The PDK used here is ASAP7 with modified .lib files: the timing, capacitance and power values were changed, while the .lef, .gds and wire RC files are unchanged. All results below are for the modified .lib, and differ from what the original PDK gives.

$ cat config.mk
export PLATFORM = asap7
export DESIGN_NAME = vertex_fetch_flat
export DESIGN_NICKNAME = d
export VERILOG_FILES = /design/src/rtl/vertex_fetch_if.sv /design/src/rtl/vertex_fetch.sv /design/src/flat_wrapper.sv
export SDC_FILE = /design/constraint.sdc
export NUM_CORES = 1
export LEC_CHECK = 0
export BUFFER_PORTS_ARGS = -buffer_cell BUFx2_ASAP7_75t_R
export CORE_ASPECT_RATIO = 0.75
export CORE_MARGIN = 1
export CORE_UTILIZATION = 49
export CORNER = TC
export DETAILED_ROUTE_END_ITERATION = 10
export PLACE_DENSITY_LB_ADDON = 0.15
export REMOVE_ABC_BUFFERS = 1
export SLEW_MARGIN = 25
export SYNTH_ARGS = -nofsm -noshare
export SYNTH_HDL_FRONTEND = slang
export SYNTH_SLANG_ARGS = --single-unit
export TC_NLDM_LIB_FILES = /design/modified/asap7sc7p5t_AO_RVT_TT_nldm_211120.lib /design/modified/asap7sc7p5t_INVBUF_RVT_TT_nldm_220122.lib /design/modified/asap7sc7p5t_OA_RVT_TT_nldm_211120.lib /design/modified/asap7sc7p5t_SIMPLE_RVT_TT_nldm_211120.lib /design/modified/asap7sc7p5t_SEQ_RVT_TT_nldm_220123.lib
$ cat constraint.sdc
# times in ps, capacitances in fF
create_clock -name clk100 -period 440 [get_ports clk100]
set_clock_uncertainty 5 [all_clocks]
set_input_delay 22 -clock clk100 [delete_from_list [all_inputs] [get_ports clk100]]
set_output_delay 22 -clock clk100 [all_outputs]
set_load 2 [all_outputs]
$ cat src/rtl/vertex_fetch_if.sv
// ---------------------------------------------------------------------------
// vertex_fetch_if
// Vertex buffer read port between vertex_fetch (master, the source) and
// PreCalc (slave, the consumer). The buffer is first-word fall-through.
//   VertexBuffer_PreCalc_ReadData  master->slave  head-of-buffer triangle
//   VertexBuffer_PreCalc_empty     master->slave  no valid head entry
//   VertexBuffer_PreCalc_pop       slave->master  consume the head entry
// ---------------------------------------------------------------------------
interface vertex_fetch_if #(
   parameter int DATA_W = 224
);
   logic [DATA_W-1:0] VertexBuffer_PreCalc_ReadData;
   logic              VertexBuffer_PreCalc_empty;
   logic              VertexBuffer_PreCalc_pop;

   modport master (
      output VertexBuffer_PreCalc_ReadData,
      output VertexBuffer_PreCalc_empty,
      input  VertexBuffer_PreCalc_pop
   );

   modport slave (
      input  VertexBuffer_PreCalc_ReadData,
      input  VertexBuffer_PreCalc_empty,
      output VertexBuffer_PreCalc_pop
   );
endinterface

$ cat src/rtl/vertex_fetch.sv
// ---------------------------------------------------------------------------
// vertex_fetch
// Streams the per-frame triangle list from the vertex ROM into PreCalc
// through a small prefetch buffer that hides the ROM read latency.
// Every nextFrame pulse restarts the fetch at address 0.
// Ports:
//   clk100      in   system clock
//   rst         in   synchronous reset, active-high
//   nextFrame   in   1-cycle pulse: flush and restart fetch at address 0
//   index       out  registered ROM address
//   rom_data    in   ROM output, valid ROM_LAT cycles after index is sampled
//   vb          --   vertex buffer read port (master side)
//   frame_done  out  all TRI_COUNT triangles consumed this frame
// ---------------------------------------------------------------------------
module vertex_fetch #(
   parameter int DATA_W    = 224,
   parameter int ADDR_W    = 8,
   parameter int TRI_COUNT = 16,
   parameter int DEPTH     = 4,
   parameter int ROM_LAT   = 1
) (
   input  logic              clk100,
   input  logic              rst,
   input  logic              nextFrame,
   output logic [ADDR_W-1:0] index,
   input  logic [DATA_W-1:0] rom_data,
   vertex_fetch_if.master    vb,
   output logic              frame_done
);
   localparam int PTR_W = $clog2(DEPTH);
   localparam int OCC_W = PTR_W + 1;
   localparam int FLT_W = $clog2(ROM_LAT + 1);
   localparam int CNT_W = ADDR_W + 1;
   localparam logic [ADDR_W-1:0] LAST_IDX = ADDR_W'(TRI_COUNT - 1);
   localparam logic [CNT_W-1:0]  LAST_POP = CNT_W'(TRI_COUNT - 1);

   typedef enum logic [1:0] {IDLE, FETCH, DRAIN, DONE} state_t;

   state_t state, stateNext;

   logic [DATA_W-1:0]  mem [DEPTH];
   logic [PTR_W-1:0]   wrPtr, rdPtr;
   logic [OCC_W-1:0]   occ;
   logic [FLT_W-1:0]   inflight;
   logic [ROM_LAT-1:0] tagLine;
   logic [CNT_W-1:0]   popCnt;
   logic               issue, capture, popOk, empty, credit;

   assign empty   = (occ == '0);
   assign capture = tagLine[ROM_LAT-1];
   // A pop in a restart cycle is discarded along with the old frame.
   assign popOk   = vb.VertexBuffer_PreCalc_pop && !empty && !nextFrame;
   // Credit looks only at registered occupancy, so a same-cycle pop never
   // lets a read through and the buffer cannot overflow.
   assign credit  = (int'(occ) + int'(inflight)) < DEPTH;

   // NOTE: every signal assigned in this block gets a default first, so no
   // path leaves it unassigned and no latch is inferred.
   always_comb begin
      stateNext = state;
      issue     = 1'b0;
      case (state)
         IDLE: begin
         end
         FETCH: begin
            if (credit) begin
               issue = 1'b1;
               if (index == LAST_IDX) stateNext = DRAIN;
            end
         end
         DRAIN: begin
            if (popOk && popCnt == LAST_POP) stateNext = DONE;
         end
         DONE: begin
         end
         default: stateNext = IDLE;
      endcase
      if (nextFrame) begin
         stateNext = FETCH;
         issue     = 1'b0;
      end
   end

   // NOTE: state registers use non-blocking assignments so every register
   // samples the pre-edge values regardless of statement order.
   always_ff @(posedge clk100) begin
      if (rst) begin
         state    <= IDLE;
         index    <= '0;
         wrPtr    <= '0;
         rdPtr    <= '0;
         occ      <= '0;
         inflight <= '0;
         tagLine  <= '0;
         popCnt   <= '0;
      end else begin
         state <= stateNext;
         if (nextFrame) begin
            // Killing the tags guarantees stale ROM data is never captured.
            index    <= '0;
            wrPtr    <= '0;
            rdPtr    <= '0;
            occ      <= '0;
            inflight <= '0;
            tagLine  <= '0;
            popCnt   <= '0;
         end else begin
            tagLine  <= (tagLine << 1) | ROM_LAT'(issue);
            inflight <= inflight + FLT_W'(issue) - FLT_W'(capture);
            occ      <= occ + OCC_W'(capture) - OCC_W'(popOk);
            // index doubles as the issue counter; it parks on the last
            // address instead of running past the end of the mesh.
            if (issue && index != LAST_IDX) index <= index + ADDR_W'(1);
            if (capture) wrPtr <= wrPtr + PTR_W'(1);
            if (popOk) begin
               rdPtr  <= rdPtr + PTR_W'(1);
               popCnt <= popCnt + CNT_W'(1);
            end
         end
      end
   end

   // NOTE: the storage array has no reset; occ gates visibility, so stale
   // contents are never presented.
   always_ff @(posedge clk100) begin
      if (capture && !nextFrame && !rst) mem[wrPtr] <= rom_data;
   end

   assign vb.VertexBuffer_PreCalc_ReadData = empty ? '0 : mem[rdPtr];
   assign vb.VertexBuffer_PreCalc_empty    = empty;
   assign frame_done                       = (state == DONE);
endmodule

$ cat src/flat_wrapper.sv
// flat-port wrapper written by rule: the top's interface ports become plain ports
module vertex_fetch_flat 
#(
   parameter int DATA_W    = 224,
   parameter int ADDR_W    = 8,
   parameter int TRI_COUNT = 16,
   parameter int DEPTH     = 4,
   parameter int ROM_LAT   = 1
)
  (clk100, rst, nextFrame, index, rom_data, frame_done, vb_VertexBuffer_PreCalc_ReadData, vb_VertexBuffer_PreCalc_empty, vb_VertexBuffer_PreCalc_pop);
  vertex_fetch_if #(.DATA_W(DATA_W)) vb_i ();
  input  logic clk100;
  input  logic rst;
  input  logic nextFrame;
  output logic [ADDR_W-1:0] index;
  input  logic [DATA_W-1:0] rom_data;
  output logic frame_done;
  output wire logic [$bits(vb_i.VertexBuffer_PreCalc_ReadData)-1:0] vb_VertexBuffer_PreCalc_ReadData;
  output wire logic [$bits(vb_i.VertexBuffer_PreCalc_empty)-1:0] vb_VertexBuffer_PreCalc_empty;
  input wire logic [$bits(vb_i.VertexBuffer_PreCalc_pop)-1:0] vb_VertexBuffer_PreCalc_pop;
  assign vb_VertexBuffer_PreCalc_ReadData = vb_i.VertexBuffer_PreCalc_ReadData;
  assign vb_VertexBuffer_PreCalc_empty = vb_i.VertexBuffer_PreCalc_empty;
  assign vb_i.VertexBuffer_PreCalc_pop = vb_VertexBuffer_PreCalc_pop;
  vertex_fetch #(.DATA_W(DATA_W), .ADDR_W(ADDR_W), .TRI_COUNT(TRI_COUNT), .DEPTH(DEPTH), .ROM_LAT(ROM_LAT)) u_core (.clk100(clk100), .rst(rst), .nextFrame(nextFrame), .index(index), .rom_data(rom_data), .vb(vb_i), .frame_done(frame_done));
endmodule
$ cat asap7_excerpts/config.mk
# Some lines of asap7/config.mk
# The design's config.mk overrides what is set with ?=.
export DONT_USE_CELLS          = *x1p*_ASAP7* *xp*_ASAP7*
export DONT_USE_CELLS          += SDF* ICG*
export MIN_ROUTING_LAYER       ?= M2
export MIN_CLK_ROUTING_LAYER   ?= M4
export MAX_ROUTING_LAYER       ?= M7
$ cat asap7_excerpts/tech.lef
# Some lines of asap7/lef/asap7_tech_1x_201209.lef
LAYER M1
  TYPE ROUTING ;
  DIRECTION VERTICAL ;
  PITCH 0.036 ;
  WIDTH 0.018 ;
END M1
LAYER M2
  TYPE ROUTING ;
  DIRECTION HORIZONTAL ;
  WIDTH 0.018 ;
  PITCH 0.045 0.036 ;
END M2
LAYER M3
  TYPE ROUTING ;
  DIRECTION VERTICAL ;
  PITCH 0.036 ;
  WIDTH 0.018 ;
END M3
LAYER M4
  TYPE ROUTING ;
  DIRECTION HORIZONTAL ;
  PITCH 0.048 ;
  WIDTH 0.024 ;
END M4
LAYER M5
  TYPE ROUTING ;
  DIRECTION VERTICAL ;
  PITCH 0.048 ;
  WIDTH 0.024 ;
END M5
LAYER M6
  TYPE ROUTING ;
  DIRECTION HORIZONTAL ;
  PITCH 0.064 ;
  WIDTH 0.032 ;
END M6
LAYER M7
  TYPE ROUTING ;
  DIRECTION VERTICAL ;
  PITCH 0.064 ;
  WIDTH 0.032 ;
  TYPE ROUTING ;
  DIRECTION VERTICAL ;
END M7
# Some lines of asap7/lef/asap7sc7p5t_28_R_1x_220121a.lef
SITE asap7sc7p5t
  CLASS CORE ;
  SIZE 0.054 BY 0.270 ;
END asap7sc7p5t
$ cat asap7_excerpts/setRC.tcl
# Some lines of asap7/setRC.tcl
# Resistance in kohm and capacitance in fF, per um of wire. Final timing uses extracted values instead.
set_layer_rc -layer M2 -resistance 4.62311E-02 -capacitance 1.84542E-01
set_layer_rc -layer M3 -resistance 3.63251E-02 -capacitance 1.53955E-01
set_layer_rc -layer M4 -resistance 2.03083E-02 -capacitance 1.89434E-01
set_layer_rc -layer M5 -resistance 1.93005E-02 -capacitance 1.71593E-01
set_layer_rc -layer M6 -resistance 1.18619E-02 -capacitance 1.76146E-01
set_layer_rc -layer M7 -resistance 1.25311E-02 -capacitance 1.47030E-01
set_wire_rc -signal -resistance 3.23151E-02 -capacitance 1.73323E-01
set_wire_rc -clock -resistance 5.13971E-02 -capacitance 1.44549E-01
$ cat asap7_excerpts/modified/cells.lib
/* Modified .lib (not the original ASAP7 values) */
/* An excerpt, not the whole library; the values are the modified ones that the flow read. Cells:
   for some kinds of gate, the type with the most instances after synthesis of the first run. Some
   cells of the worst setup path after layout of the first run are included. Some of that path's
   arcs have their delay table, with only the index points near the path's slews and loads. Where
   several tables fit an arc's edges, the slowest sets its delay; tables that set no delay on this
   path are left out. The other tables are samples, cut to their first index points. All files have
   the units and conditions of the first. Other cells, attributes and tables are omitted. */
/* /design/modified/asap7sc7p5t_AO_RVT_TT_nldm_211120.lib (modified) */
library (asap7sc7p5t_AO_RVT_TT_nldm_211120) {
  delay_model : table_lookup;
  capacitive_load_unit (1,ff);
  leakage_power_unit : "1pW";
  time_unit : "1ps";
  voltage_unit : "1V";
  nom_voltage : 0.7;
  lu_table_template (delay_template_7x7_x1) {
    variable_1 : input_net_transition;
    variable_2 : total_output_net_capacitance;
  }
  power_lut_template (power_template_7x7_x1) {
    variable_1 : input_transition_time;
    variable_2 : total_output_net_capacitance;
  }
  cell (AO21x1_ASAP7_75t_R) {
    area : 0.08748;
    leakage_power () {
      value : 317.892;
    }
    pin (Y) {
      direction : output;
      function : "(A1 * A2) + (B)";
      max_capacitance : 46.08;
      timing () {
        related_pin : "A1";
        timing_sense : positive_unate;
        timing_type : combinational;
        cell_rise (delay_template_7x7_x1) {
          index_1 ("5, 10");
          index_2 ("0.72, 1.44");
          values ( \
            "21.5405, 25.7683", \
            "22.9718, 27.1976" \
          );
        }
      }
      internal_power () {
        related_pin : "B";
        when : "(!A1 * !A2)";
        rise_power (power_template_7x7_x1) {
          index_1 ("5, 10");
          index_2 ("0.72, 1.44");
          values ( \
            "0.0950077, 0.0988184", \
            "0.0910973, 0.0946928" \
          );
        }
      }
    }
    pin (A1) {
      direction : input;
      capacitance : 0.811796;
      rise_capacitance : 0.811796;
      fall_capacitance : 0.799319;
    }
    pin (A2) {
      direction : input;
      capacitance : 0.832229;
      rise_capacitance : 0.832229;
      fall_capacitance : 0.831631;
    }
    pin (B) {
      direction : input;
      capacitance : 0.833276;
      rise_capacitance : 0.824185;
      fall_capacitance : 0.833276;
    }
  }
}
/* /design/modified/asap7sc7p5t_INVBUF_RVT_TT_nldm_220122.lib (modified) */
library (asap7sc7p5t_INVBUF_RVT_TT_nldm_211120) {
  lu_table_template (delay_template_7x7_x1) {
    variable_1 : input_net_transition;
    variable_2 : total_output_net_capacitance;
  }
  cell (BUFx24_ASAP7_75t_R) {
    area : 0.4374;
    pin (Y) {
      direction : output;
      function : "A";
      max_capacitance : 1474.56;
      timing () {
        related_pin : "A";
        timing_sense : positive_unate;
        timing_type : combinational;
        cell_fall (delay_template_7x7_x1) {
          index_1 ("20, 40, 80");
          index_2 ("46.08, 92.16, 184.32");
          values ( \
            "49.7245, 61.3956, 82.9104", \
            "59.2379, 70.9241, 92.3651", \
            "74.5206, 86.3517, 108.032" \
          );
        }
      }
    }
    pin (A) {
      direction : input;
      capacitance : 2.56178;
      rise_capacitance : 2.56126;
      fall_capacitance : 2.56178;
    }
  }
  cell (BUFx2_ASAP7_75t_R) {
    area : 0.0729;
    leakage_power () {
      value : 383.357;
    }
    pin (Y) {
      direction : output;
      function : "A";
      max_capacitance : 92.16;
    }
    pin (A) {
      direction : input;
      capacitance : 0.582364;
      rise_capacitance : 0.582364;
      fall_capacitance : 0.582311;
    }
  }
  cell (BUFx6f_ASAP7_75t_R) {
    area : 0.1458;
    pin (Y) {
      direction : output;
      function : "A";
      max_capacitance : 184.32;
      timing () {
        related_pin : "A";
        timing_sense : positive_unate;
        timing_type : combinational;
        cell_fall (delay_template_7x7_x1) {
          index_1 ("40, 80, 160");
          index_2 ("11.52, 23.04");
          values ( \
            "43.5513, 52.34", \
            "54.8271, 63.8434", \
            "70.326, 79.7506" \
          );
        }
      }
    }
    pin (A) {
      direction : input;
      capacitance : 1.31113;
      rise_capacitance : 1.30984;
      fall_capacitance : 1.31113;
    }
  }
  cell (INVx1_ASAP7_75t_R) {
    area : 0.04374;
    leakage_power () {
      value : 129.943;
    }
    pin (Y) {
      direction : output;
      function : "!A";
      max_capacitance : 46.08;
      timing () {
        related_pin : "A";
        timing_sense : negative_unate;
        timing_type : combinational;
        cell_rise (delay_template_7x7_x1) {
          index_1 ("5, 10");
          index_2 ("0.72, 1.44, 2.88");
          values ( \
            "10.637, 15.1555, 23.9863", \
            "13.397, 17.8885, 26.6619" \
          );
        }
      }
    }
    pin (A) {
      direction : input;
      capacitance : 0.657124;
      rise_capacitance : 0.657124;
      fall_capacitance : 0.656826;
    }
  }
}
/* /design/modified/asap7sc7p5t_OA_RVT_TT_nldm_211120.lib (modified) */
library (asap7sc7p5t_OA_RVT_TT_nldm_211120) {
  lu_table_template (delay_template_7x7_x1) {
    variable_1 : input_net_transition;
    variable_2 : total_output_net_capacitance;
  }
  cell (OA211x2_ASAP7_75t_R) {
    area : 0.11664;
    leakage_power () {
      value : 288.372;
    }
    pin (Y) {
      direction : output;
      function : "(A1 * B * C) + (A2 * B * C)";
      max_capacitance : 92.16;
      timing () {
        related_pin : "B";
        timing_sense : positive_unate;
        timing_type : combinational;
        when : "(A1 * !A2 * C)";
        cell_rise (delay_template_7x7_x1) {
          index_1 ("20, 40, 80, 160");
          index_2 ("1.44, 2.88");
          values ( \
            "46.4381, 52.7309", \
            "53.6183, 59.7951", \
            "63.7281, 70.2181", \
            "77.8827, 84.6651" \
          );
        }
      }
    }
    pin (A1) {
      direction : input;
      capacitance : 0.654043;
      rise_capacitance : 0.647385;
      fall_capacitance : 0.654043;
    }
    pin (A2) {
      direction : input;
      capacitance : 0.692657;
      rise_capacitance : 0.692312;
      fall_capacitance : 0.692657;
    }
    pin (B) {
      direction : input;
      capacitance : 0.527708;
      rise_capacitance : 0.527708;
      fall_capacitance : 0.519316;
    }
    pin (C) {
      direction : input;
      capacitance : 0.541968;
      rise_capacitance : 0.541968;
      fall_capacitance : 0.530447;
    }
  }
  cell (OA21x2_ASAP7_75t_R) {
    area : 0.10206;
    pin (Y) {
      direction : output;
      function : "(A1 * B) + (A2 * B)";
      max_capacitance : 92.16;
      timing () {
        related_pin : "A2";
        timing_sense : positive_unate;
        timing_type : combinational;
        cell_rise (delay_template_7x7_x1) {
          index_1 ("20, 40");
          index_2 ("1.44, 2.88");
          values ( \
            "38.1239, 43.7591", \
            "46.296, 52.0085" \
          );
        }
      }
    }
    pin (A1) {
      direction : input;
      capacitance : 0.743277;
      rise_capacitance : 0.733174;
      fall_capacitance : 0.743277;
    }
    pin (A2) {
      direction : input;
      capacitance : 0.783754;
      rise_capacitance : 0.782458;
      fall_capacitance : 0.783754;
    }
    pin (B) {
      direction : input;
      capacitance : 0.767356;
      rise_capacitance : 0.767356;
      fall_capacitance : 0.757249;
    }
  }
}
/* /design/modified/asap7sc7p5t_SIMPLE_RVT_TT_nldm_211120.lib (modified) */
library (asap7sc7p5t_SIMPLE_RVT_TT_nldm_211120) {
  lu_table_template (delay_template_7x7_x1) {
    variable_1 : input_net_transition;
    variable_2 : total_output_net_capacitance;
  }
  power_lut_template (power_template_7x7_x1) {
    variable_1 : input_transition_time;
    variable_2 : total_output_net_capacitance;
  }
  cell (AND2x2_ASAP7_75t_R) {
    area : 0.08748;
    leakage_power () {
      value : 414.907;
    }
    pin (Y) {
      direction : output;
      function : "(A * B)";
      max_capacitance : 92.16;
      timing () {
        related_pin : "A";
        timing_sense : positive_unate;
        timing_type : combinational;
        cell_rise (delay_template_7x7_x1) {
          index_1 ("5, 10, 20");
          index_2 ("1.44, 2.88, 5.76");
          values ( \
            "22.1724, 26.261, 33.3645", \
            "23.5545, 27.6308, 34.7616", \
            "26.1887, 30.2579, 37.3706" \
          );
        }
      }
    }
    pin (A) {
      direction : input;
      capacitance : 0.65249;
      rise_capacitance : 0.65249;
      fall_capacitance : 0.634639;
    }
    pin (B) {
      direction : input;
      capacitance : 0.710535;
      rise_capacitance : 0.710134;
      fall_capacitance : 0.710535;
    }
  }
  cell (FAx1_ASAP7_75t_R) {
    area : 0.20412;
    leakage_power () {
      value : 500.766;
    }
    pin (CON) {
      direction : output;
      function : "(!A * !B) + (!A * !CI) + (!B * !CI)";
      max_capacitance : 46.08;
      timing () {
        related_pin : "A";
        timing_sense : negative_unate;
        timing_type : combinational;
        cell_rise (delay_template_7x7_x1) {
          index_1 ("5, 10, 20");
          index_2 ("0.72, 1.44, 2.88");
          values ( \
            "34.9727, 45.2318, 65.6379", \
            "37.8859, 48.2429, 68.6239", \
            "43.0985, 53.4425, 73.9048" \
          );
        }
      }
    }
    pin (SN) {
      direction : output;
      function : "(A * B * !CI) + (A * !B * CI) + (!A * B * CI) + (!A * !B * !CI)";
      max_capacitance : 46.08;
    }
    pin (A) {
      direction : input;
      capacitance : 1.93658;
      rise_capacitance : 1.93269;
      fall_capacitance : 1.93658;
    }
    pin (B) {
      direction : input;
      capacitance : 2.11651;
      rise_capacitance : 2.11561;
      fall_capacitance : 2.11651;
    }
    pin (CI) {
      direction : input;
      capacitance : 1.58413;
      rise_capacitance : 1.58184;
      fall_capacitance : 1.58413;
    }
  }
  cell (NAND2x1_ASAP7_75t_R) {
    area : 0.08748;
    leakage_power () {
      value : 159.662;
    }
    pin (Y) {
      direction : output;
      function : "(!A) + (!B)";
      max_capacitance : 46.08;
      timing () {
        related_pin : "B";
        timing_sense : negative_unate;
        timing_type : combinational;
        cell_rise (delay_template_7x7_x1) {
          index_1 ("40, 80, 160");
          index_2 ("0.72, 1.44");
          values ( \
            "22.0421, 27.9153", \
            "29.9493, 38.0637", \
            "41.5353, 52.4413" \
          );
        }
      }
    }
    pin (A) {
      direction : input;
      capacitance : 1.45557;
      rise_capacitance : 1.45557;
      fall_capacitance : 1.40234;
    }
    pin (B) {
      direction : input;
      capacitance : 1.45579;
      rise_capacitance : 1.4536;
      fall_capacitance : 1.45579;
    }
  }
  cell (NOR2x1_ASAP7_75t_R) {
    area : 0.08748;
    leakage_power () {
      value : 141.148;
    }
    pin (Y) {
      direction : output;
      function : "(!A * !B)";
      max_capacitance : 46.08;
      timing () {
        related_pin : "A";
        timing_sense : negative_unate;
        timing_type : combinational;
        cell_rise (delay_template_7x7_x1) {
          index_1 ("5, 10, 20");
          index_2 ("0.72, 1.44");
          values ( \
            "17.9476, 23.3731", \
            "20.8552, 26.3235", \
            "25.4717, 31.5566" \
          );
        }
      }
      internal_power () {
        related_pin : "B";
        rise_power (power_template_7x7_x1) {
          index_1 ("5, 10, 20");
          index_2 ("0.72, 1.44");
          values ( \
            "0.191588, 0.195343", \
            "0.185514, 0.191292", \
            "0.181343, 0.184422" \
          );
        }
      }
    }
    pin (A) {
      direction : input;
      capacitance : 1.46199;
      rise_capacitance : 1.40706;
      fall_capacitance : 1.46199;
    }
    pin (B) {
      direction : input;
      capacitance : 1.48508;
      rise_capacitance : 1.48508;
      fall_capacitance : 1.48148;
    }
  }
  cell (OR3x1_ASAP7_75t_R) {
    area : 0.08748;
    leakage_power () {
      value : 194.609;
    }
    pin (Y) {
      direction : output;
      function : "(A) + (B) + (C)";
      max_capacitance : 46.08;
      timing () {
        related_pin : "A";
        timing_sense : positive_unate;
        timing_type : combinational;
        cell_rise (delay_template_7x7_x1) {
          index_1 ("5, 10, 20");
          index_2 ("0.72, 1.44, 2.88");
          values ( \
            "16.2317, 19.9653, 27.0605", \
            "18.2761, 22.0026, 29.109", \
            "21.7836, 25.5191, 32.6333" \
          );
        }
      }
    }
    pin (A) {
      direction : input;
      capacitance : 0.597424;
      rise_capacitance : 0.597424;
      fall_capacitance : 0.595306;
    }
    pin (B) {
      direction : input;
      capacitance : 0.558593;
      rise_capacitance : 0.54716;
      fall_capacitance : 0.558593;
    }
    pin (C) {
      direction : input;
      capacitance : 0.558881;
      rise_capacitance : 0.546383;
      fall_capacitance : 0.558881;
    }
  }
  cell (XNOR2x2_ASAP7_75t_R) {
    area : 0.16038;
    leakage_power () {
      value : 577.15;
    }
    pin (Y) {
      direction : output;
      function : "(A * B) + (!A * !B)";
      max_capacitance : 92.16;
      timing () {
        related_pin : "A";
        timing_sense : positive_unate;
        timing_type : combinational;
        when : "B";
        cell_rise (delay_template_7x7_x1) {
          index_1 ("5, 10, 20");
          index_2 ("1.44, 2.88");
          values ( \
            "24.5785, 28.7265", \
            "25.8744, 30.0219", \
            "28.3977, 32.5314" \
          );
        }
      }
    }
    pin (A) {
      direction : input;
      capacitance : 0.982382;
      rise_capacitance : 0.978077;
      fall_capacitance : 0.982382;
    }
    pin (B) {
      direction : input;
      capacitance : 0.949751;
      rise_capacitance : 0.949751;
      fall_capacitance : 0.844128;
    }
  }
}
/* /design/modified/asap7sc7p5t_SEQ_RVT_TT_nldm_220123.lib (modified) */
library (asap7sc7p5t_SEQ_RVT_TT_nldm_220123) {
  lu_table_template (delay_template_7x7) {
    variable_1 : input_net_transition;
    variable_2 : total_output_net_capacitance;
  }
  power_lut_template (passive_power_template_7x1) {
    variable_1 : input_transition_time;
  }
  cell (DFFHQNx1_ASAP7_75t_R) {
    area : 0.2916;
    leakage_power () {
      value : 385.958;
    }
    pin (QN) {
      direction : output;
      function : "IQN";
      max_capacitance : 46.08;
    }
    pin (CLK) {
      direction : input;
      capacitance : 0.474736;
      rise_capacitance : 0.474467;
      fall_capacitance : 0.474736;
      internal_power () {
        when : "(!D * !QN)";
        fall_power (passive_power_template_7x1) {
          index_1 ("5, 10");
          values ( \
            "0.84354, 0.838495" \
          );
        }
      }
    }
    pin (D) {
      direction : input;
      capacitance : 0.558822;
      rise_capacitance : 0.558822;
      fall_capacitance : 0.555706;
    }
    ff (IQN,IQNN) {
      clocked_on : "CLK";
      next_state : "!D";
    }
  }
  cell (DFFHQNx3_ASAP7_75t_R) {
    area : 0.32076;
    pin (QN) {
      direction : output;
      function : "IQN";
      max_capacitance : 92.16;
      timing () {
        related_pin : "CLK";
        timing_sense : non_unate;
        timing_type : rising_edge;
        cell_fall (delay_template_7x7) {
          index_1 ("20, 40");
          index_2 ("5.76, 11.52");
          values ( \
            "108.585, 124.037", \
            "115.983, 131.429" \
          );
        }
      }
    }
    pin (CLK) {
      direction : input;
      capacitance : 0.475262;
      rise_capacitance : 0.475262;
      fall_capacitance : 0.474992;
    }
    pin (D) {
      direction : input;
      capacitance : 0.55868;
      rise_capacitance : 0.55868;
      fall_capacitance : 0.555974;
    }
    ff (IQN,IQNN) {
      clocked_on : "CLK";
      next_state : "!D";
    }
  }
}
# results with the modified .lib
# [The excerpt's cells in the synthesized netlist of the first run]
[synth_cells_by_type] lib_cell="DFFHQNx1" count=926 total_area_um2=270.022
[synth_cells_by_type] lib_cell="NOR2x1" count=904 total_area_um2=79.082
[synth_cells_by_type] lib_cell="AO21x1" count=903 total_area_um2=78.994
[synth_cells_by_type] lib_cell="INVx1" count=469 total_area_um2=20.514
[synth_cells_by_type] lib_cell="NAND2x1" count=453 total_area_um2=39.628
[synth_cells_by_type] lib_cell="OA211x2" count=452 total_area_um2=52.721
[synth_cells_by_type] lib_cell="OA21x2" count=224 total_area_um2=22.861
[synth_cells_by_type] lib_cell="BUFx2" count=218 total_area_um2=15.892
[synth_cells_by_type] lib_cell="AND2x2" count=15 total_area_um2=1.312
[synth_cells_by_type] lib_cell="OR3x1" count=14 total_area_um2=1.225
[synth_cells_by_type] lib_cell="XNOR2x2" count=9 total_area_um2=1.443
[synth_cells_by_type] lib_cell="BUFx6f" count=6 total_area_um2=0.875
[synth_cells_by_type] lib_cell="FAx1" count=1 total_area_um2=0.204
[synth_cells_by_type] lib_cell="other types (18)" count=206 total_area_um2=31.493
[synth_cells_by_type] lib_cell="all cells" count=4800 total_area_um2=616.267

# [Cell delays on the worst setup path of the routed design of the first run]
# Loads are pin plus wire capacitance. Wire resistance can move a delay away from a plain table lookup.
[layout_launch] path_type="flip-flop to output port" launch_clk_at_ps=138.7
[layout_path_arcs] lib_cell="DFFHQNx3" pins="CLK to QN" edge_in_out="rise to fall" wire_delay_in_ps=0.0 in_slew_ps=24.3 load_cap_fF=7.24 arc_delay_ps=113.8 t_out_ps=252.5
[layout_path_arcs] lib_cell="BUFx6f" pins="A to Y" edge_in_out="fall to fall" wire_delay_in_ps=0.2 in_slew_ps=57.6 load_cap_fF=14.36 arc_delay_ps=50.1 t_out_ps=302.9
[layout_path_arcs] lib_cell="BUFx24" pins="A to Y" edge_in_out="fall to fall" wire_delay_in_ps=0.9 in_slew_ps=30.5 load_cap_fF=53.66 arc_delay_ps=44.9 t_out_ps=348.6
[layout_path_arcs] lib_cell="NAND2x1" pins="B to Y" edge_in_out="fall to rise" wire_delay_in_ps=38.6 in_slew_ps=126.1 load_cap_fF=0.80 arc_delay_ps=37.7 t_out_ps=425.0
[layout_path_arcs] lib_cell="OA211x2" pins="B to Y" edge_in_out="rise to rise" wire_delay_in_ps=0.1 in_slew_ps=40.4 load_cap_fF=1.35 arc_delay_ps=53.3 t_out_ps=478.4
[layout_path_arcs] lib_cell="OA21x2" pins="A2 to Y" edge_in_out="rise to rise" wire_delay_in_ps=0.2 in_slew_ps=25.2 load_cap_fF=0.99 arc_delay_ps=38.4 t_out_ps=517.0
[layout_path_arcs] lib_cell="BUFx2" pins="A to Y" edge_in_out="rise to rise" wire_delay_in_ps=0.2 in_slew_ps=16.3 load_cap_fF=2.18 arc_delay_ps=29.4 t_out_ps=546.6
[layout_path_end] arrival_time_ps=546.8 required_time_ps=413.0 setup_slack_ps=-133.8

# results with the modified .lib
==> results.toml, run 1 <==
[status]
status = "finished, violations left"
violations = "setup timing"

[finish]
num_antenna_cells = 0
nNetsFinal = 6493
fin_cells = 6581
drive_above_1_share_pct = 41.35
area_delta_synth_final_pct = 22.97
multiInputGateArea_sq_um = 283.2
final_cell_area_sq_um = 757.8
nFillCells = 6375
seq_area_sq_um = 270.1

[placement]
post_dp_cell_area_sq_um = 644.0
gp_congestion = 0.5473
place_inst = 5344
preCtsSetupSlack_ps = -2.392
port_buffers = 461
hpwl_um = 8488

[sta]
tns_ps = -27746
rsz0062_at_grt = "yes"
setup_viol = 311
tightest_slew_ps = 214.7
final.period_utilization_pct = 130.4
final_hold_viol_count = 0
max_slew_margin_pct = 32.92
slew_violations = 0
max_freq_mhz = 1743
fin_crit_ps = 573.8
fin_ws_ps = -133.8

[critical_path]
slowest_delay_ps = 114
r2r_start = "u_core.capture"
cp_num_cells = 6
r2r_slack_ps = -103
setup.worst_path.start_class = "register"
critPathTopFamily = "buffers and inverters"
path_cells = "BUFx6f -> BUFx24 -> NAND2x1 -> OA211x2 -> OA21x2 -> BUFx2"
worst-endpoint-arrival_ps = 547
critPathMaxFanout = 43
r2r-end = "u_core.mem[3][210]"
cp.buffers_inverters = 3
rr_worst_depth = 6
end_kind = "primary output"
cp_slowest_cell = "DFFHQNx3"
worstSetupPathType = "reg -> out"
critPathRequiredTime_ps = 413

[floorplanning]
ios = 462
core_sq_um = 1247
chipHeight_um = 32.71
start_util_pct = 49.41
rows = 113
design.die.area_sq_um = 1405
die_w_um = 42.95

[global_routing]
grt_pass1_wl_um = 21230
grt_pass1_vias = 41360
grt_usage_pct = 11.32
overflow = 0
grt_max_degree = 109

[drt]
routed_via_density = 6.892
firstDrtPassIters = 6
wl_m2_um = 5671
wl_m4_um = 1040
avgRoutedWirePerCell_um = 2.083
ant_nets = 0
route.vias.total = 45350
drtIter0Drc = 995
drt_wl_total_um = 13710
drc = 0
route.m3.wl_um = 6560

[cts]
cts-root-buf = "BUFx8"
clk_path_buf_depth = 3
cts_tree = "built"
clk_latency_ps = 140
cts_max_level = 2
cts_made_buffers = 45
clkSinkCount = 926
path_clk_slew_ps = 28

[pwr]
static-leakage-power_nw = 1761
vdd_drop_max_v = 0.004064
total_power_w = 0.007567
p_per_area_nw_per_um2 = 9985

[yosys]
synth.top_cell.area_share_pct = 43.82
syn_inst = 4800
ys_warn_count = 1
netlist_area_sq_um = 616.3
syn_area_per_cell_sq_um = 0.1284
yosys-top-cells-area = "DFFHQNx1, NOR2x1, AO21x1, OA211x2, NAND2x1"
synth_cell_types = 31
yosysSeqAreaShare_pct = 43.82
async_flop_share_pct = 0
synth_ff_type = "DFFHQNx1"
yosysTopAreaCell = "DFFHQNx1"
netlist_top_cells_count = "DFFHQNx1, NOR2x1, AO21x1, INVx1, NAND2x1"
synth.most_common_cell = "DFFHQNx1"
ys_seq_elements = 926

[min_path]
hp-start = "rom_data[29]"
holdPathStages = 6
hp-class = "in -> reg"
hold_end = "u_core.mem[1][29]"

[flow_run]
max-cap-violations = 0
worst reg2reg max path, stage delays in order, from the launching register on:
cell	delay, ps
DFFHQNx1	92
NOR2x1	57
AND3x2	65
BUFx24	58
BUFx24	69
NOR2x1	133
AO21x1	45
layout by cell type (no fill, tap or decap), drive strengths merged:
| cell | n |
|---|---|
| OA211 | 452 |
| CKINVDC | 1 |
| NAND2 | 453 |
| AOI211 | 1 |
| BUF | 1874 |
| OAI21 | 6 |
| AND3 | 10 |
| AND2 | 15 |
| AOI21 | 3 |
| OR3 | 14 |
| OR2 | 3 |
| AND4 | 4 |
| XNOR2 | 9 |
| AND5 | 4 |
| NOR3 | 2 |
| AOI221 | 1 |
| NOR2 | 905 |
| FA | 1 |
| OR5 | 2 |
| DFFHQN | 926 |
| NAND3 | 1 |
| XOR2 | 2 |
| OA21 | 224 |
| OR4 | 5 |
| AO21 | 903 |
| INV | 477 |
how the worst max path moves through the flow:
stage | start | to | slack, ps
4_1_cts | register | vb_VertexBuffer_PreCalc_ReadData[27] | -129
2_1_floorplan | register | vb_VertexBuffer_PreCalc_ReadData[0] | -6005
6_report | register | vb_VertexBuffer_PreCalc_ReadData[210] | -134
3_3_place_gp | u_core.occ[1] | vb_VertexBuffer_PreCalc_ReadData[52] | 5
3_5_place_dp | u_core.capture | u_core.mem[3][114] | -2
5_1_grt | register | vb_VertexBuffer_PreCalc_ReadData[117] | -153
layout make-up:
cell class	count	area share, %
clock buffers	73	2.338
clock inverters	8	0.1193
inverters	470	2.726
multi-input cells	3020	37.37
flip-flops and latches	926	35.64
well taps	283	1.089
repair buffers	1801	20.72
cell families (layout without fill, tap and decap cells):
family | after synthesis | count (layout) | synth area share [%]
AOI/OAI and AO/OA | 1590 | 1590 | 25.31
and+or+nand+nor | 1418 | 1418 | 20.24
DFF | 926 | 926 | 43.82
buffers and inverters | 854 | 2352 | 10.31
xor gates and xnor gates | 11 | 11 | 0.2863
adders and majority gates | 1 | 1 | 0.03312
repair_timing:
| item | CTS | global route |
|---|---|---|
| hold endpoints to repair | 919 | 48 |
| setup endpoints to repair | 250 | 468 |
| cloned | 9 | 7 |
| setup buffers | 9 | 8 |
| gates resized for setup | 114 | 53 |
| pin swaps | 50 | 79 |
| hold buffers | 1090 | 32 |
flip-flops by register name (all words and copies together), names as in the netlist, named ones only:
register and count:
u_core.rdPtr 2, u_core.state 2, u_core.index 8, u_core.occ 3
u_core.capture 1, u_core.wrPtr 2, u_core.popCnt 9, u_core.inflight 1
u_core.mem 896
stage by stage:
stage                     util (%)  hold slack, ps
after floorplan                  -           15.07
after CTS                    60.17          -90.36
after global placement       51.64           53.08
after global routing         60.76          0.3333
final                        60.76           10.85
after detailed placement     51.64           52.83
power breakdown:
| part | switching, W | leakage [nW] | internal [W] | total [W] |
|---|---|---|---|---|
| Sequential | 0.000240 | 337 | 0.00413 | 0.00437 |
| Combinational | 0.000399 | 1350 | 0.000799 | 0.00120 |
| Clock | 0.000858 | 77.9 | 0.00114 | 0.00200 |
per-layer routing:
| metal | up-vias | share of wire [%] | GRT usage, % |
|---|---|---|---|
| M4 | 430 | 7.6 | 1.869 |
| M5 | 0 | 3.2 | 2.239 |
| M1 | 18610 | - | - |
| M7 | - | 0 | 0 |
| M2 | 24270 | 41 | 27.65 |
| M6 | 0 | 0 | 0 |
| M3 | 2047 | 48 | 23.31 |
(Power assumes the default switching activity.)
==> run 2: changes to the inputs <==
--- a/config.mk
+++ b/config.mk
@@ -6,9 +6,11 @@
 export NUM_CORES = 1
 export LEC_CHECK = 0
 export BUFFER_PORTS_ARGS = -buffer_cell BUFx2_ASAP7_75t_R
+export CELL_PAD_IN_SITES_DETAIL_PLACEMENT = 1
+export CELL_PAD_IN_SITES_GLOBAL_PLACEMENT = 1
 export CORE_ASPECT_RATIO = 0.75
 export CORE_MARGIN = 1
-export CORE_UTILIZATION = 49
+export CORE_UTILIZATION = 43
 export CORNER = TC
 export DETAILED_ROUTE_END_ITERATION = 10
 export PLACE_DENSITY_LB_ADDON = 0.15
# results with the modified .lib
==> results.toml, run 2 (synthesis results as in run 1) <==
[status]
status = "finished, violations left"
violations = "setup timing"

[critical_path]
r2r_slack_ps = -29
critPathMaxFanout = 24
worst-endpoint-arrival_ps = 523
slowest_delay_ps = 111
cp_slowest_cell = "DFFHQNx3"
cp.buffers_inverters = 3
r2r_start = "u_core.capture"
cp_num_cells = 5
rr_worst_depth = 6
critPathTopFamily = "buffers and inverters"
end_kind = "primary output"
crit_end = "vb_VertexBuffer_PreCalc_ReadData[89]"
path_cells = "BUFx12f -> BUFx6f -> OA211x2 -> OA21x2 -> BUFx2"
setup.worst_path.start_class = "register"
worstSetupPathType = "reg -> out"
critPathRequiredTime_ps = 413
r2r-end = "u_core.mem[1][218]"

[finish]
layout_commonest_cell = "BUFx2"
seq_area_sq_um = 270.1
num_antenna_cells = 0
largest_reg_flops = 896
nFillCells = 9873
largest_register = "u_core.mem"
final_util_pct = 53.76
area_delta_synth_final_pct = 24.51
nNetsFinal = 6427
multiInputGateArea_sq_um = 283.3
drive_above_1_share_pct = 40.77
top_regs = "u_core.mem (896), u_core.popCnt (9), u_core.index (8)"
final_cell_mix = "BUFx2, DFFHQNx1, NOR2x1"

[placement]
hpwl_um = 9525
port_buffers = 461
gp_congestion = 0.5479
preCtsSetupSlack_ps = 1.314

[drt]
routed_via_density = 7.039
ant_nets = 0
drtIter0Drc = 1009
route.m3.wl_um = 7443
avgRoutedWirePerCell_um = 2.392
route.vias.total = 45980
wl_m4_um = 939
firstDrtPassIters = 4
drt_wl_total_um = 15630
drc = 0
wl_m2_um = 6728

[floorplanning]
start_util_pct = 43.18
rows = 121
ios = 462
die_w_um = 45.71
chipHeight_um = 34.79
design.die.area_sq_um = 1590
core_sq_um = 1427

[pwr]
power.share.clock_pct = 31.4
p_per_area_nw_per_um2 = 10590
net-switching-power_w = 0.001555
p_comb_share_pct = 14.7
static-leakage-power_nw = 1874
vdd_drop_max_v = 0.01069
p_seq_share_pct = 53.9
p_int_w = 0.006568
total_power_w = 0.008124
switching_share_pct = 19.13

[sta]
setup_viol = 299
tightest_slew_ps = 222.5
rsz0062_at_grt = "yes"
final.period_utilization_pct = 125.1
final_hold_viol_count = 0
slew_violations = 0
fin_ws_ps = -110.2
max_slew_margin_pct = 30.48
fin_crit_ps = 550.2
tns_ps = -21287
max_freq_mhz = 1817

[cts]
cts_made_buffers = 47
clk_path_buf_depth = 3
cts_max_level = 2
cts-root-buf = "BUFx16f"
clkSinkCount = 926
path_clk_slew_ps = 24
cts_tree = "built"
clk_latency_ps = 126

[global_routing]
grt_pass1_vias = 43740
grt_usage_pct = 11.37
grt_max_degree = 77
grt_pass1_wl_um = 23710
overflow = 0

[flow_run]
max-cap-violations = 0

[min_path]
hp-class = "in -> reg"
[run 2: cell types whose count changed in the layout (fill, tap and decap cells not counted), sizes merged]
| cell | delta |
|---|---|
| BUF | -73 |
| CKINVDC | +1 |
| INV | +4 |
[run 2: power by group through the flow]
stage	Sequential, W	Combinational [W]	Clock, W
finish	0.00438	0.00120	0.00255
global route	0.00439	0.00125	0.00264
CTS	0.00438	0.00118	0.00257
detailed placement	0.00452	0.000956	0
global placement	0.00452	0.000950	0
floorplan	0.00451	0.00116	0
[run 2: metal layers]
layer | vias to the layer above | track usage, % | part of all wire (%)
M1 | 18480 | - | -
M2 | 25360 | 27.77 | 43
M3 | 1735 | 23.18 | 48
M4 | 415 | 1.991 | 6.0
M5 | 0 | 2.475 | 3.3
M6 | 0 | 0 | 0
M7 | - | 0 | 0
[run 2: worst register-to-register path, stage delays in order (launching register included)]
cell	delay, ps
DFFHQNx1	94
NOR2x1	63
AND3x2	62
BUFx24	55
NOR2x1	112
AO21x1	43
BUFx2	29
[run 2: worst min-delay path by stage]
stage | start | to | depth (start not counted)
finish | vb_VertexBuffer_PreCalc_pop | u_core.popCnt[2] | 6
global route | vb_VertexBuffer_PreCalc_pop | u_core.popCnt[1] | 5
CTS | rom_data[175] | u_core.mem[3][175] | 6
detailed placement | rst | u_core.state[0] | 2
global placement | rst | u_core.state[0] | 2
floorplan | rst | u_core.state[0] | 1
[run 2: per-stage QoR]
step                      hold slack, ps  std cells  instance area, sq um
final                              16.00       6533                 767.3
after global routing               10.08       6533                 767.3
after CTS                         0.9601       6513                 761.4
after detailed placement           52.55       5394                 647.4
after global placement             52.54       5394                 647.4
after floorplan                    15.07       4416                 573.3
[run 2: layout make-up]
| cell class | count | share of cell area [%] |
|---|---|---|
| multi-input combinational | 3020 | 36.92 |
| sequential | 926 | 35.20 |
| timing repair buffer | 1733 | 20.71 |
| clock buffer | 68 | 3.092 |
| inverter | 470 | 2.702 |
| tap | 303 | 1.151 |
| clock inverter | 13 | 0.2185 |
[run 2: repair_timing]
action,in CTS,in global routing
gates cloned,34,12
pin swaps,91,59
resized for setup,226,84
hold endpoints to repair,915,0
setup endpoints to repair,236,531
setup buffers,16,9
hold buffers,988,0
==> run 3: changes to the inputs <==
--- a/config.mk
+++ b/config.mk
@@ -5,6 +5,7 @@
 export SDC_FILE = /design/constraint.sdc
 export NUM_CORES = 1
 export LEC_CHECK = 0
+export ABC_AREA = 1
 export BUFFER_PORTS_ARGS = -buffer_cell BUFx2_ASAP7_75t_R
 export CELL_PAD_IN_SITES_DETAIL_PLACEMENT = 1
 export CELL_PAD_IN_SITES_GLOBAL_PLACEMENT = 1
@@ -13,6 +14,7 @@
 export CORE_UTILIZATION = 43
 export CORNER = TC
 export DETAILED_ROUTE_END_ITERATION = 10
+export GPL_TIMING_DRIVEN = 0
 export PLACE_DENSITY_LB_ADDON = 0.15
 export REMOVE_ABC_BUFFERS = 1
 export SLEW_MARGIN = 25
# results with the modified .lib
==> results.toml, run 3 <==
[status]
status = "finished, violations left"
violations = "setup timing"

[pwr]
vdd_drop_max_v = 0.005483
static-leakage-power_nw = 2224
total_power_w = 0.008197
p_per_area_nw_per_um2 = 10440

[yosys]
ys_seq_elements = 926
syn_area_per_cell_sq_um = 0.1354
synth_xor_area_share_pct = 0.1632
synthSimpleGateAreaFrac_pct = 14.39
netlist_area_sq_um = 589.7
yosys-top-cells-area = "DFFHQNx1, AO21x1, NOR2x1, AOI21x1, OA21x2"
synth-compound-area-share_pct = 32.18
synthAdderAreaFrac_pct = 0.03461
yosysSeqAreaShare_pct = 45.79
yosysTopAreaCell = "DFFHQNx1"
ys_warn_count = 1
synth_comb_area_leader = "compound AO/OA/AOI/OAI gates"
syn_inst = 4355
synth.top_cell.area_share_pct = 45.79
synth_ff_type = "DFFHQNx1"
async_flop_share_pct = 0
netlist_top_cells_count = "AO21x1, DFFHQNx1, NOR2x1, NAND2x1, AOI21x1"
synth_cell_types = 28
synth.most_common_cell = "AO21x1"

[cts]
clkSinkCount = 926
cts-root-buf = "BUFx16f"
path_clk_slew_ps = 29
cts_max_level = 2
cts_tree = "built"
clk_path_buf_depth = 3
cts_made_buffers = 47
clk_latency_ps = 124

[drt]
drt_wl_total_um = 15670
ant_nets = 0
route.vias.total = 45330
avgRoutedWirePerCell_um = 2.520
drtIter0Drc = 827
firstDrtPassIters = 5
routed_via_density = 7.287
drc = 0

[critical_path]
rr_worst_depth = 9
worst-endpoint-arrival_ps = 617
r2r_start = "u_core.capture"
r2r-end = "u_core.mem[3][129]"
critPathMaxFanout = 7
worstSetupPathType = "reg -> out"
setup.worst_path.start_class = "register"
r2r_slack_ps = -139
crit_end = "vb_VertexBuffer_PreCalc_ReadData[163]"
end_kind = "primary output"
critPathRequiredTime_ps = 413

[finish]
num_antenna_cells = 0
area_delta_synth_final_pct = 33.09
final_cell_mix = "AO21x1, BUFx2, DFFHQNx1"
nFillCells = 9347
drive_above_1_share_pct = 37.49
largest_reg_flops = 896
top_regs = "u_core.mem (896), u_core.popCnt (9), u_core.index (8)"
final_util_pct = 57.67
multiInputGateArea_sq_um = 276.5
nNetsFinal = 6115
seq_area_sq_um = 270.1
layout_commonest_cell = "AO21x1"
largest_register = "u_core.mem"

[sta]
final_hold_viol_count = 0
rsz0062_at_grt = "yes"
setup_viol = 802
slew_violations = 0
final.period_utilization_pct = 146.4
fin_ws_ps = -204.1
tns_ps = -67316
fin_crit_ps = 644.1
hold_ws_ps = 15.26
max_freq_mhz = 1553
tightest_slew_ps = 128.3
max_slew_margin_pct = 59.92

[global_routing]
grt_usage_pct = 11.57
overflow = 0
grt_pass1_wl_um = 23080
grt_max_degree = 39
grt_pass1_vias = 42810

[floorplanning]
design.die.area_sq_um = 1525
start_util_pct = 43.33
rows = 118
ios = 462
die_w_um = 44.76
chipHeight_um = 34.07
core_sq_um = 1361

[min_path]
hp-class = "in -> reg"

[placement]
preCtsSetupSlack_ps = -317.7
hpwl_um = 9354
gp_congestion = 0.5255
port_buffers = 461

[flow_run]
max-cap-violations = 0
-- run 3: cell families (layout without fill, tap and decap cells) --
kind of cell | Yosys count | after routing
AOI/OAI and AO/OA | 2050 | 2050
and+or+nand+nor | 964 | 964
DFF | 926 | 926
buffers and inverters | 408 | 1977
xor gates and xnor gates | 6 | 6
adders and majority gates | 1 | 1
-- run 3: through the flow --
step,area (sq um),cells
after global routing,784.8,6220
final,784.8,6220
after floorplan,547.4,3979
after global placement,589.6,4736
after CTS,758.0,6060
after detailed placement,645.5,4919
-- run 3: final cells by class --
class                           count  share of cell area (%)
Clock inverter                     12                  0.1616
Tap cell                          296                   1.100
Sequential cell                   926                   34.42
Inverter                           32                  0.2787
Clock buffer                       75                   3.223
Multi-Input combinational cell   3021                   35.23
Timing Repair inverter              1                 0.01858
Timing Repair Buffer             1857                   25.57
-- run 3: where the power goes --
part           internal (W)  switching (W)  total [W]
clock               0.00174       0.000908    0.00264
sequential          0.00416       0.000214    0.00437
combinational      0.000697       0.000482    0.00118
-- run 3: per-layer routing --
metal / wire (um) / vias up / global-route usage (%)
M1: - / 17850 / -
M2: 6413 / 25310 / 27.18
M3: 7767 / 1730 / 24.59
M4: 964 / 430 / 2.057
M5: 528 / 4 / 2.257
M6: 0 / 0 / 0
M7: 0 / - / 0
-- run 3: how the worst min path moves through the flow --
stage	startpoint	to	slack, ps	depth (start not counted)
final	rom_data[111]	u_core.mem[1][111]	15	6
after global routing	rom_data[41]	u_core.mem[0][41]	11	6
after CTS	rst	u_core.state[0]	2	7
after detailed placement	rst	u_core.state[0]	39	2
after global placement	rst	u_core.state[0]	38	2
after floorplan	rst	u_core.state[0]	10	1
-- run 3: critical path, cell delays in order, from the launching register on --
cell	delay [ps]
DFFHQNx3	104
BUFx12f	37
BUFx16f	27
BUFx16f	28
INVx13	16
BUFx12f	23
BUFx16f	26
BUFx12f	23
BUFx12f	22
BUFx16f	26
BUFx16f	30
BUFx16f	31
AO21x1	33
AOI21x1	18
BUFx3	32
-- run 3: timing repair --
action,4_1_cts,5_1_grt
hold buffers,984,0
cloned,30,34
pin swaps,52,103
resized for setup,166,270
setup buffers,40,127
setup endpoints to repair,702,804
endpoints found under the hold margin,918,0
